$ cat src/rtl/parking_pkg.sv
`default_nettype none
// ============================================================================
// Module  : parking_pkg
// Brief   : Shared detector state encoding and synchroniser depth.
// Revision: 1.0
// ============================================================================
package parking_pkg;

    localparam int SYNC_STAGES = 2;

    typedef enum logic [2:0] {
        IDLE  = 3'd0,
        EN1   = 3'd1,
        EN2   = 3'd2,
        EN3   = 3'd3,
        EX1   = 3'd4,
        EX2   = 3'd5,
        EX3   = 3'd6,
        FAULT = 3'd7
    } det_state_t;

endpackage
`default_nettype wire

$ cat src/rtl/sensor_debounce.sv
`default_nettype none
// ============================================================================
// Module  : sensor_debounce
// Brief   : Synchroniser plus saturating debounce counter for one beam sensor.
// Revision: 1.0
// ============================================================================
module sensor_debounce
    import parking_pkg::*;
#(
    parameter int DEBOUNCE_CYCLES = 4
) (
    input  logic clk,
    input  logic rst_n,
    input  logic din,
    output logic dout
);

    localparam int              CNT_W   = $clog2(DEBOUNCE_CYCLES + 1);
    localparam logic [CNT_W-1:0] CNT_MAX = CNT_W'(DEBOUNCE_CYCLES);

    logic [SYNC_STAGES-1:0] sync_q, sync_d;
    logic [CNT_W-1:0]       cnt_q, cnt_d;
    logic                   dout_q, dout_d;
    logic                   w_synced;

    assign w_synced = sync_q[SYNC_STAGES-1];

    always_comb begin
        sync_d = {sync_q[SYNC_STAGES-2:0], din};
        cnt_d  = '0;
        dout_d = dout_q;
        // Count mismatching cycles; flip only once the count has already
        // reached the limit, so any shorter mismatch falls back to zero.
        if (w_synced != dout_q) begin
            if (cnt_q == CNT_MAX) begin
                dout_d = w_synced;
            end else begin
                cnt_d = cnt_q + CNT_W'(1);
            end
        end
    end

    always_ff @(posedge clk or negedge rst_n) begin
        if (!rst_n) begin
            sync_q <= '0;
            cnt_q  <= '0;
            dout_q <= 1'b0;
        end else begin
            sync_q <= sync_d;
            cnt_q  <= cnt_d;
            dout_q <= dout_d;
        end
    end

    assign dout = dout_q;

endmodule
`default_nettype wire

$ cat src/rtl/car_direction_detector.sv
`default_nettype none
// ============================================================================
// Module  : car_direction_detector
// Brief   : Beam-sequence FSM turning debounced A/B sensors into inc/dec pulses.
// Revision: 1.0
// ============================================================================
module car_direction_detector
    import parking_pkg::*;
#(
    parameter int DEBOUNCE_CYCLES = 4
) (
    input  logic clk,
    input  logic rst_n,
    input  logic sensor_a,
    input  logic sensor_b,
    output logic inc,
    output logic dec,
    output logic seq_err,
    output logic busy
);

    logic       w_a, w_b;
    logic [1:0] w_ab;

    det_state_t state_q, state_d;
    logic       inc_q, inc_d;
    logic       dec_q, dec_d;
    logic       seq_err_q, seq_err_d;
    logic       busy_q;

    sensor_debounce #(.DEBOUNCE_CYCLES(DEBOUNCE_CYCLES)) u_deb_a (
        .clk  (clk),
        .rst_n(rst_n),
        .din  (sensor_a),
        .dout (w_a)
    );

    sensor_debounce #(.DEBOUNCE_CYCLES(DEBOUNCE_CYCLES)) u_deb_b (
        .clk  (clk),
        .rst_n(rst_n),
        .din  (sensor_b),
        .dout (w_b)
    );

    assign w_ab = {w_a, w_b};

    always_comb begin
        state_d   = state_q;
        inc_d     = 1'b0;
        dec_d     = 1'b0;
        seq_err_d = 1'b0;
        unique case (state_q)
            IDLE: begin
                if (w_ab == 2'b10)      state_d = EN1;
                else if (w_ab == 2'b01) state_d = EX1;
                else if (w_ab == 2'b11) begin state_d = FAULT; seq_err_d = 1'b1; end
            end
            EN1: begin
                if (w_ab == 2'b11)      state_d = EN2;
                else if (w_ab == 2'b00) state_d = IDLE;
                else if (w_ab == 2'b01) begin state_d = FAULT; seq_err_d = 1'b1; end
            end
            EN2: begin
                if (w_ab == 2'b01)      state_d = EN3;
                else if (w_ab == 2'b10) state_d = EN1;
                else if (w_ab == 2'b00) begin state_d = FAULT; seq_err_d = 1'b1; end
            end
            EN3: begin
                if (w_ab == 2'b00)      begin state_d = IDLE; inc_d = 1'b1; end
                else if (w_ab == 2'b11) state_d = EN2;
                else if (w_ab == 2'b10) begin state_d = FAULT; seq_err_d = 1'b1; end
            end
            EX1: begin
                if (w_ab == 2'b11)      state_d = EX2;
                else if (w_ab == 2'b00) state_d = IDLE;
                else if (w_ab == 2'b10) begin state_d = FAULT; seq_err_d = 1'b1; end
            end
            EX2: begin
                if (w_ab == 2'b10)      state_d = EX3;
                else if (w_ab == 2'b01) state_d = EX1;
                else if (w_ab == 2'b00) begin state_d = FAULT; seq_err_d = 1'b1; end
            end
            EX3: begin
                if (w_ab == 2'b00)      begin state_d = IDLE; dec_d = 1'b1; end
                else if (w_ab == 2'b11) state_d = EX2;
                else if (w_ab == 2'b01) begin state_d = FAULT; seq_err_d = 1'b1; end
            end
            FAULT: begin
                if (w_ab == 2'b00)      state_d = IDLE;
            end
            default: state_d = IDLE;
        endcase
    end

    // busy is registered from the next state so it always matches state_q.
    always_ff @(posedge clk or negedge rst_n) begin
        if (!rst_n) begin
            state_q   <= IDLE;
            inc_q     <= 1'b0;
            dec_q     <= 1'b0;
            seq_err_q <= 1'b0;
            busy_q    <= 1'b0;
        end else begin
            state_q   <= state_d;
            inc_q     <= inc_d;
            dec_q     <= dec_d;
            seq_err_q <= seq_err_d;
            busy_q    <= (state_d != IDLE);
        end
    end

    assign inc     = inc_q;
    assign dec     = dec_q;
    assign seq_err = seq_err_q;
    assign busy    = busy_q;

endmodule
`default_nettype wire

$ cat config.mk
export PLATFORM = asap7
export DESIGN_NAME = car_direction_detector
export DESIGN_NICKNAME = d
export VERILOG_FILES = /design/src/rtl/parking_pkg.sv /design/src/rtl/sensor_debounce.sv /design/src/rtl/car_direction_detector.sv
export SDC_FILE = /design/constraint.sdc
export NUM_CORES = 1
export LEC_CHECK = 0
export BUFFER_PORTS_ARGS = -buffer_cell BUFx2_ASAP7_75t_R
export CAP_MARGIN = 20
export CORE_ASPECT_RATIO = 1.2
export CORE_MARGIN = 1
export CORE_UTILIZATION = 35
export CORNER = BC
export CTS_BUF_LIST = BUFx8_ASAP7_75t_R BUFx16f_ASAP7_75t_R
export DETAILED_ROUTE_END_ITERATION = 6
export MAX_ROUTING_LAYER = M5
export PLACE_DENSITY = 0.57
export SKIP_CTS_REPAIR_TIMING = 1
export SLEW_MARGIN = 10
export SYNTH_ARGS = -nofsm -noshare
export SYNTH_HDL_FRONTEND = slang
export SYNTH_SLANG_ARGS = --single-unit
export TNS_END_PERCENT = 5
$ cat constraint.sdc
# times in ps, capacitances in fF
create_clock -name clk -period 140 [get_ports clk]
set_input_delay 7 -clock clk [delete_from_list [all_inputs] [get_ports clk]]
set_output_delay 7 -clock clk [all_outputs]
set_load 1 [all_outputs]
# [Word level (Yosys, flattened, before mapping)]
# Cells that the tools add are included.
[word_totals] out_inout_bits=4 register_bits=19 wordCells=77
[op_classes] n_reduce_logical=5 n_mux=45 n_eq_ne=14 add_sub_neg=2
[ops] operator="3-bit two-way mux" n=23
[ops] operator="3-bit case mux with 8 select lines" n=1
[ops] operator="1-bit two-way mux" n=20
[ops] operator="3-bit equality test, second input constant" n=6
[ops] operator="1-bit case mux with 7 select lines" n=1
[ops] operator="3-bit by 1-bit adder with 3-bit output, second input constant" n=2
[ops] operator="3-bit by 2-bit equality test with 1-bit output, second input constant" n=2
[ops] operator="2-bit equality test, second input constant" n=2
[ops] operator="2-bit AND reduction" n=2
[ops] operator="3-bit by 1-bit equality test with 1-bit output, second input constant" n=1
[ops] operator="3-bit zero test" n=1
[ops] operator="3-bit nonzero test" n=1
[ops] operator="2-bit by 1-bit equality test with 1-bit output, second input constant" n=1
[ops] operator="2-bit zero test" n=1
[ops] operator="1-bit != test" n=2

# [Longest topological paths before layout]
# Gate-level depths: netlist of run 1.
[depth] word_depth=6 depth_mapped=5 depth_no_buf=4

# [Hierarchy]
# A second synthesis of run 1 with hierarchy kept.
[hier_totals] hier_cells=105 area_unflattened_um2=15.105
[modules_own_cells] mod="car_direction_detector" n_inst=1 area_per_inst_um2=7.582 cells_each=61
[modules_own_cells] mod="sensor_debounce" n_inst=2 area_per_inst_um2=3.762 cells_each=22

# [Least setup slack after synthesis of run 1]
# OpenSTA, ideal clock, no wires.
[synth_path] kind="register to register" start="register u_deb_a.dout_q, in the netlist u_deb_a.dout" end="register state_q[0]" period_less_slack_ps=140.6 arrival_ps=125.8 path_slack_ps=-0.6 setup_time_ps=14.8 path_buffers=1 path_stages_with_launch=5 cell_sequence="DFFASRHQNx1 BUFx6f AND4x1 AO21x1 AO221x2"
[synth_between] elab_chain_cells=5 word_cells_on_any_way=24 cone_classes="eq/ne (3); mux (20); reduce/logical (1)"
[synth_rtl] element="start, declared" line_no="sensor_debounce.sv:23" source="logic dout_q, dout_d;"
[synth_rtl] element="start signal, assigned" line_no="sensor_debounce.sv:51" source="dout_q <= dout_d;"
[synth_rtl] element="2-bit by 1-bit equality test with 1-bit output, or another cell as far along"
[synth_rtl] element="3-bit two-way mux, on equally long branches"
[synth_rtl] element="3-bit two-way mux, or another cell as far along" line_no="car_direction_detector.sv:85" source="else if (w_ab == 2'b11) state_d = EX2;"
[synth_rtl] element="3-bit two-way mux, or another cell as far along" line_no="car_direction_detector.sv:84" source="if (w_ab == 2'b00) begin state_d = IDLE; dec_d = 1'b1; end"
[synth_rtl] element="3-bit case mux with 8 select lines *" line_no="car_direction_detector.sv:52" source="unique case (state_q)"
[synth_rtl] element="via state_d[0]" line_no="car_direction_detector.sv:25" source="det_state_t state_q, state_d;"
[synth_rtl] element="end signal, assigned" line_no="car_direction_detector.sv:104" source="state_q <= state_d;"
[synth_rtl] element="end, declared" line_no="car_direction_detector.sv:25"
# Mark *: on every way through the listed nets, which the timed path passes. The rest lies on a longest branch.
# A chain may end at the register's enable or synchronous reset.

# [Final worst setup path of run 1]
[layout_path] start="register state_q[0]" end="register state_q[0]"
[layout_between] elab_chain_cells=4 word_cells_on_any_way=28 cone_classes="eq/ne (7); mux (20); reduce/logical (1)"
[layout_rtl] element="3-bit two-way mux, on equally long branches"
[layout_rtl] element="3-bit two-way mux, or another cell as far along" line_no="car_direction_detector.sv:85"
[layout_rtl] element="3-bit two-way mux, or another cell as far along" line_no="car_direction_detector.sv:84"
[layout_rtl] element="3-bit case mux with 8 select lines *" line_no="car_direction_detector.sv:52"
[layout_rtl] element="via state_d[0]" line_no="car_direction_detector.sv:25"
# Marked as above.

==> flow_summary.json, run 1 <==
{
  "dieHeight_um": 9.02,
  "clk_latency_ps": 34,
  "worst_slack_ps": -1.24,
  "finalHoldWorstSlack_ps": 2.76,
  "route.detailed.drc": 0,
  "clockPowerShare_pct": 14.5,
  "synth_cell_types": 28,
  "grt_pass1_wl_um": 371,
  "gp_congestion": 0.505,
  "synthTopCellsByCount": "DFFASRHQNx1 (19), INVx1 (15), AO21x1 (6), OA211x2 (6), XOR2x2 (5)",
  "ant_nets": 0,
  "synthArstFlopShare_pct": 100,
  "fmax_ghz": 7.08,
  "cts_buffers": 3,
  "synthDominantCellAreaShare_pct": 50.2,
  "status": "finished, violations left",
  "dr.first_iter.drc_count": 27,
  "failed_checks": "setup timing",
  "num_rows": 25,
  "cts_max_path_buffers": 2,
  "antenna_cells": 0,
  "routed.top_layer": "M5",
  "ctsHtreeMaxLevel": 1,
  "synth_flop_cell": "DFFASRHQNx1",
  "clk_pin_slew_worst_paths_ps": 11,
  "hold_class": "input pin to asynchronous set/reset pin",
  "critPathKind": "flop to flop",
  "p_sw_share_pct": 35.5,
  "comb_power_share_pct": 55.9,
  "wl_m3_um": 118,
  "path_max_fanout": 9,
  "setup_violations": 2,
  "p_per_area_nw_per_um2": 61500,
  "min_period_ps": 141,
  "start_util_pct": 36.8,
  "avgRoutedWirePerCell_um": 1.17,
  "intPower_uw": 749,
  "grtUsageTotal_pct": 5.44,
  "nets": 141,
  "place_hpwl_um": 158,
  "place_area_um2": 17.5,
  "synth.area.top_cells": "DFFASRHQNx1 (50%), XOR2x2 (5.6%), OA211x2 (4.9%)",
  "wl_um": 217,
  "power_frac_seq_pct": 29.7,
  "grt_max_degree": 20,
  "netlist.top_cell.by_area": "DFFASRHQNx1",
  "cts-root-buf": "BUFx8",
  "hold_violations": 0,
  "max_slew_margin_pct": 81.1,
  "dp_slack_ps": -4.62,
  "netlist_instances": 92,
  "design_area_um2": 18.9,
  "via_per_inst": 5.04,
  "critPathArrivalTime_ps": 163,
  "die_x_um": 7.85,
  "pin_count": 8,
  "m2_length_um": 75,
  "core_area_um2": 39.0,
  "worst_pin_slew_ps": 60.6,
  "grt_pass1_vias": 862,
  "timing.final.crit_share_pct": 101,
  "p_leak_nw": 8.61,
  "synthesis.area_um2": 14.4,
  "yosys_warnings": 1,
  "finalClockSkew_ps": 1.33,
  "portBuffers": 7,
  "cp-end-kind": "flop",
  "post_synth.cell_area_avg_um2": 0.156,
  "ys_ff_latch": 19,
  "drt_pass1_iterations": 3,
  "drv_slew": 0,
  "synth.most_common_cell": "DFFASRHQNx1",
  "startpoint_type": "flop",
  "required_ps": 161,
  "die_area_um2": 70.7,
  "drive_gt1_share_pct": 38.2,
  "grt_overflow": 0,
  "vias": 938,
  "yosysSeqAreaShare_pct": 50.2,
  "syn_to_final_growth_pct": 31.4,
  "vdd_drop_max_mv": 23.3,
  "drv_cap": 0,
  "cts_sinks": 19,
  "rsz0062_at_grt": "yes",
  "cts_tree": "done",
  "p_sw_uw": 411,
  "wl_m4_um": 18
}
## metal layers
layer  up-vias  GRT usage (%)
M6           0              -
M4           5           1.57
M2         514           8.22
M5           0           1.67
M7           -              -
M3          42           8.85
M1         377              -
## metrics by stage
step,setup TNS [ps],total power [mW],std cells,util (%)
5_1_grt,-7.48,1.20,186,48.4
3_3_place_gp,-3.00,0.967,172,44.9
3_5_place_dp,-6.88,0.973,172,44.9
6_report,-1.39,1.16,186,48.4
2_1_floorplan,-0.612,0.866,110,-
4_1_cts,-12.0,1.14,176,46.4
## registers in the layout, indices dropped and copies added, names as in the netlist
register        cells
u_deb_b.dout        1
u_deb_a.dout        1
busy                1
seq_err             1
dec                 1
u_deb_a.sync_q      2
u_deb_b.sync_q      2
inc                 1
state_q             3
u_deb_b.cnt_q       3
u_deb_a.cnt_q       3
## path summary, 6_finish.rpt
kind	start	to	slack (ps)	cells after the start
hold / removal	rst_n	busy$_DFF_PN0_	3	3
setup reg to reg	state_q[0]$_DFF_PN0_	state_q[0]$_DFF_PN0_	-1	5
max in group asynchronous	rst_n	u_deb_a.sync_q[1]$_DFF_PN0_	125	3
setup / recovery	state_q[0]$_DFF_PN0_	state_q[0]$_DFF_PN0_	-1	5
min in group clk	sensor_b	u_deb_b.sync_q[0]$_DFF_PN0_	7	4
hold reg to reg	u_deb_b.sync_q[0]$_DFF_PN0_	u_deb_b.sync_q[1]$_DFF_PN0_	31	1
## cell type report
type	instances	area [um2]
fill	207	20.1
timing repair buffer	26	2.23
clock buffer	3	0.525
tap	50	1.46
sequential	19	7.20
clock inverter	1	0.0583
multi-input combinational	51	5.74
tie	19	0.831
inverter	17	0.816
## cell usage in the layout, fill, tap and decap left out, types with 2 or more instances in the layout
master,Yosys,layout
DFFASRHQNx1,19,19
TIEHIx1,1,19
INVx1,15,15
BUFx2,0,15
BUFx3,0,8
AO21x1,6,6
OA211x2,6,6
XOR2x2,5,5
AND2x2,4,4
AND3x1,4,4
OR3x1,4,4
OAI21x1,3,3
NOR2x1,3,3
BUFx8,0,3
BUFx6f,3,3
INVx2,1,2
AO221x1,2,2
AND5x1,2,2
AOI21x1,2,2
## logic make-up (layout without fill, tap and decap cells)
kind of cell	Yosys count	count (layout)	synth area share (%)
compound gates	23	23	18.2
xor+xnor	7	7	7.92
buf+inv	21	47	9.54
flops	19	19	50.2
other cells	1	19	0.305
simple gates	21	21	13.9
## critical path: stages, from the launching register on
cell and delay (ps):
DFFASRHQNx1 43, BUFx6f 20, INVx5 8, AND4x1 22, AO21x1 11, AO221x2 23
## power by group through the flow
| stage | Clock (mW) | Sequential [mW] | Combinational, mW |
|---|---|---|---|
| 3_5_place_dp | 0 | 0.352 | 0.621 |
| 5_1_grt | 0.177 | 0.348 | 0.673 |
| 6_report | 0.168 | 0.344 | 0.648 |
| 2_1_floorplan | 0 | 0.350 | 0.516 |
| 4_1_cts | 0.172 | 0.348 | 0.623 |
| 3_3_place_gp | 0 | 0.350 | 0.617 |
Power figures use the tool's default switching activity.
==> inputs of run 2 (changes only) <==
--- a/config.mk
+++ b/config.mk
@@ -13,11 +13,10 @@
 export CORNER = BC
 export CTS_BUF_LIST = BUFx8_ASAP7_75t_R BUFx16f_ASAP7_75t_R
 export DETAILED_ROUTE_END_ITERATION = 6
-export MAX_ROUTING_LAYER = M5
 export PLACE_DENSITY = 0.57
 export SKIP_CTS_REPAIR_TIMING = 1
 export SLEW_MARGIN = 10
 export SYNTH_ARGS = -nofsm -noshare
 export SYNTH_HDL_FRONTEND = slang
 export SYNTH_SLANG_ARGS = --single-unit
-export TNS_END_PERCENT = 5
+export TNS_END_PERCENT = 1
==> flow_summary.json, run 2 (same netlist as run 1, synthesis figures left out) <==
{
  "status": "finished, violations left",
  "failed_checks": "setup timing",
  "grt_overflow": 0,
  "route.detailed.drc": 0,
  "worst_slack_ps": -1.45,
  "antenna_cells": 0,
  "grtUsageTotal_pct": 4.06,
  "place_hpwl_um": 155,
  "die_x_um": 7.85,
  "timing.final.crit_share_pct": 101,
  "cp-end-kind": "flop",
  "post-place-cells": 172,
  "min_period_ps": 141,
  "reg2reg_depth": 5,
  "r2r-end": "state_q[0]$_DFF_PN0_",
  "final_cells": 186,
  "finalClockSkew_ps": 1.20,
  "mostFrequentLayoutCells": "DFFASRHQNx1 (19), TIEHIx1 (19), INVx1 (15), BUFx2 (15), BUFx3 (8)",
  "cts_tree": "done",
  "cts_sinks": 19,
  "drive_gt1_share_pct": 38.2,
  "dp_slack_ps": -4.17,
  "start_util_pct": 36.8,
  "clk_pin_slew_worst_paths_ps": 11,
  "hold_class": "input pin to asynchronous set/reset pin",
  "power_mw": 1.16,
  "syn_to_final_growth_pct": 31.4,
  "startpoint_type": "flop",
  "drt_pass1_iterations": 2,
  "clk_latency_ps": 34,
  "reg_top3": "state_q (3), u_deb_a.cnt_q (3), u_deb_b.cnt_q (3)",
  "num_rows": 25,
  "worst_pin_slew_ps": 60.5,
  "grt_pass1_vias": 861,
  "drv_cap": 0,
  "wl_um": 213,
  "rsz0062_at_grt": "yes",
  "grt_max_degree": 20,
  "p_per_area_nw_per_um2": 61500,
  "vdd_drop_max_mv": 25.3,
  "max_slew_margin_pct": 81.1,
  "cts_max_path_buffers": 2,
  "avgRoutedWirePerCell_um": 1.15,
  "cts-root-buf": "BUFx8",
  "via_per_inst": 5.20,
  "crit_end": "state_q[0]$_DFF_PN0_",
  "core_area_um2": 39.0,
  "die_area_um2": 70.7,
  "gp_congestion": 0.482,
  "cp-startpoint": "state_q[0]$_DFF_PN0_",
  "ant_nets": 0,
  "nets": 141,
  "required_ps": 161,
  "path_max_fanout": 9,
  "rrSetupSlack_ps": -1,
  "grt_pass1_wl_um": 360,
  "final_core_util_pct": 48.4,
  "critPathArrivalTime_ps": 163,
  "hold_violations": 0,
  "fmax_ghz": 7.07,
  "timing.rr.start": "state_q[0]$_DFF_PN0_",
  "place_area_um2": 17.5,
  "portBuffers": 7,
  "dieHeight_um": 9.02,
  "ctsHtreeMaxLevel": 1,
  "p_leak_nw": 8.61,
  "cts_buffers": 3,
  "design_area_um2": 18.9,
  "drv_slew": 0,
  "critPathKind": "flop to flop",
  "setup_violations": 1,
  "dr.first_iter.drc_count": 14,
  "pin_count": 8,
  "vias": 967
}
## run 2: cell counts in the layout (fill, tap and decap cells not counted)
Identical to the previous run, type by type.
## run 2: layout make-up
| cell class | count | area (um2) |
|---|---|---|
| Clock buffer | 3 | 0.525 |
| Clock inverter | 1 | 0.0583 |
| Fill cell | 186 | 20.1 |
| Inverter | 17 | 0.816 |
| Multi-Input combinational cell | 51 | 5.74 |
| Sequential cell | 19 | 7.20 |
| Tap cell | 50 | 1.46 |
| Tie cell | 19 | 0.831 |
| Timing Repair Buffer | 26 | 2.23 |
## run 2: report_power, final
group / internal [mW] / total [mW] / switching, mW
combinational: 0.368 / 0.649 / 0.281
sequential: 0.282 / 0.344 / 0.0624
clock: 0.0995 / 0.167 / 0.0677
## run 2: worst min-delay path by stage
stage | start | endpoint | slack [ps]
global route | rst_n | busy$_DFF_PN0_ | 5
global placement | sensor_a | u_deb_a.sync_q[0]$_DFF_PN0_ | 8
floorplan | rst_n | busy$_DFF_PN0_ | -10
detailed placement | sensor_a | u_deb_a.sync_q[0]$_DFF_PN0_ | 8
finish | rst_n | state_q[0]$_DFF_PN0_ | 3
CTS | sensor_a | u_deb_a.sync_q[0]$_DFF_PN0_ | -29
## run 2: worst max-delay path: stages (launching register included)
cell	delay, ps
DFFASRHQNx1	43
BUFx6f	20
INVx5	8
AND4x1	22
AO21x1	11
AO221x2	23
## run 2: metrics by stage
step	TNS (ps)	hold slack (ps)
4_1_cts	-11.6	-28.6
6_report	-1.45	3.20
3_3_place_gp	-2.95	8.14
5_1_grt	-7.16	5.03
2_1_floorplan	-0.612	-9.90
3_5_place_dp	-6.18	8.15
## run 2: layer usage
metal	track usage, %	wire length (um)
M2	7.52	76
M3	8.85	116
M4	1.51	16
M5	1.85	5
M6	0	0
M7	0	0
==> inputs of run 3 (changes only) <==
--- a/config.mk
+++ b/config.mk
@@ -13,9 +13,9 @@
 export CORNER = BC
 export CTS_BUF_LIST = BUFx8_ASAP7_75t_R BUFx16f_ASAP7_75t_R
 export DETAILED_ROUTE_END_ITERATION = 6
-export PLACE_DENSITY = 0.57
+export PLACE_DENSITY = 0.65
 export SKIP_CTS_REPAIR_TIMING = 1
-export SLEW_MARGIN = 10
+export SLEW_MARGIN = 20
 export SYNTH_ARGS = -nofsm -noshare
 export SYNTH_HDL_FRONTEND = slang
 export SYNTH_SLANG_ARGS = --single-unit
==> constraint.sdc (replaced) <==
# times in ps, capacitances in fF
create_clock -name clk -period 180 [get_ports clk]
set_input_delay 9 -clock clk [delete_from_list [all_inputs] [get_ports clk]]
set_output_delay 9 -clock clk [all_outputs]
set_load 1 [all_outputs]
==> flow_summary.json, run 3 (same netlist as run 1, synthesis figures left out) <==
{
  "portBuffers": 7,
  "wl_um": 203,
  "post-place-cells": 167,
  "cts_buffers": 3,
  "reg_top3": "state_q (3), u_deb_a.cnt_q (3), u_deb_b.cnt_q (3)",
  "clockPowerShare_pct": 16.1,
  "syn_to_final_growth_pct": 26.1,
  "place_hpwl_um": 154,
  "grt_overflow": 0,
  "required_ps": 201,
  "cts-root-buf": "BUFx8",
  "nets": 134,
  "cts_sinks": 19,
  "crit_slowest_cell": "DFFASRHQNx1",
  "mostFrequentLayoutCells": "DFFASRHQNx1 (19), TIEHIx1 (19), INVx1 (15), BUFx2 (15)",
  "grtUsageTotal_pct": 3.96,
  "setup_violations": 0,
  "clk_pin_slew_worst_paths_ps": 12,
  "num_rows": 25,
  "dr.first_iter.drc_count": 24,
  "gp_congestion": 0.483,
  "p_sw_share_pct": 37.0,
  "start_util_pct": 36.8,
  "via_per_inst": 5.25,
  "path_cells": "BUFx3 > AND4x1 > AO21x1 > AO221x2",
  "route.detailed.drc": 0,
  "worst_pin_slew_ps": 64.1,
  "rsz0062_at_grt": "no",
  "critPathArrivalTime_ps": 178,
  "finalHoldWorstSlack_ps": 4.33,
  "vias": 940,
  "cts_max_path_buffers": 2,
  "clk_latency_ps": 34,
  "cpPeakStageDelay_ps": 57,
  "grt_pass1_wl_um": 344,
  "die_area_um2": 70.7,
  "hold_violations": 0,
  "avgRoutedWirePerCell_um": 1.13,
  "hold_class": "input pin to asynchronous set/reset pin",
  "die_x_um": 7.85,
  "dieHeight_um": 9.02,
  "drive_gt1_share_pct": 34.9,
  "core_area_um2": 39.0,
  "min_period_ps": 157,
  "drv_cap": 0,
  "critPathKind": "flop to flop",
  "max_slew_margin_pct": 80.0,
  "place_area_um2": 16.9,
  "power_frac_seq_pct": 33.5,
  "p_per_area_nw_per_um2": 46600,
  "timing.final.crit_share_pct": 87.2,
  "path_max_fanout": 9,
  "grt_pass1_vias": 858,
  "cp-end-kind": "flop",
  "setup-tns-final_ps": 0,
  "startpoint_type": "flop",
  "reg2reg_depth": 4,
  "drt_pass1_iterations": 2,
  "intPower_uw": 532,
  "design_area_um2": 18.1,
  "drv_slew": 0,
  "ctsHtreeMaxLevel": 1,
  "finalClockSkew_ps": 1.68,
  "vdd_drop_max_mv": 16.7,
  "p_sw_uw": 312,
  "p_leak_nw": 7.99,
  "comb_power_share_pct": 50.4,
  "ant_nets": 0,
  "fmax_ghz": 6.37,
  "grt_max_degree": 20,
  "power_uw": 844,
  "antenna_cells": 0,
  "cts_tree": "done",
  "pin_count": 8,
  "status": "complete, no violations",
  "final_cells": 179
}
## run 3: cell count changes in the layout (fill, tap and decap cells not counted), sizes merged
cell and change:
BUF -7
## run 3: metrics by stage
stage               worst slack [ps]  utilization (%)
finish                          23.0             46.4
global route                    20.0             46.4
CTS                             24.3             44.9
detailed placement              26.5             43.4
global placement                28.3             43.4
floorplan                       39.4                -
## run 3: critical path: cells and delay by family, from the launching register on
kind            cells  cell delay (ps)
buf+inv             1               26
simple gates        1               23
flops               1               57
compound gates      2               35
## run 3: area by class of cell
class	instances	area [um2]
Clock buffer	3	0.525
Clock inverter	1	0.0875
Fill cell	200	20.9
Inverter	17	0.816
Multi-Input combinational cell	51	5.74
Sequential cell	19	7.20
Tap cell	50	1.46
Tie cell	19	0.831
Timing Repair Buffer	19	1.44
## run 3: final timing paths
check / slack (ps) / from / end
worst max-delay path: 23 / u_deb_a.dout$_DFFE_PN0P_ / state_q[0]$_DFF_PN0_
worst min-delay path: 4 / rst_n / dec$_DFF_PN0_
worst max register to register: 23 / u_deb_a.dout$_DFFE_PN0P_ / state_q[0]$_DFF_PN0_
worst min register to register: 31 / u_deb_a.sync_q[0]$_DFF_PN0_ / u_deb_a.sync_q[1]$_DFF_PN0_
max in group asynchronous: 163 / rst_n / state_q[2]$_DFF_PN0_
min in group clk: 9 / sensor_a / u_deb_a.sync_q[0]$_DFF_PN0_
## run 3: power groups by stage
stage                     clock, mW  sequential, mW  combinational (mW)
after global placement            0           0.284               0.414
after floorplan                   0           0.272               0.401
after CTS                     0.137           0.283               0.420
final                         0.136           0.283               0.426
after global routing          0.142           0.287               0.442
after detailed placement          0           0.286               0.419
## run 3: per-layer routing
| metal | global-route usage, % | wire (um) |
|---|---|---|
| M3 | 8.71 | 113 |
| M2 | 7.21 | 71 |
| M5 | 1.85 | 4 |
| M6 | 0 | 0 |
| M7 | 0 | 0 |
| M4 | 1.45 | 13 |
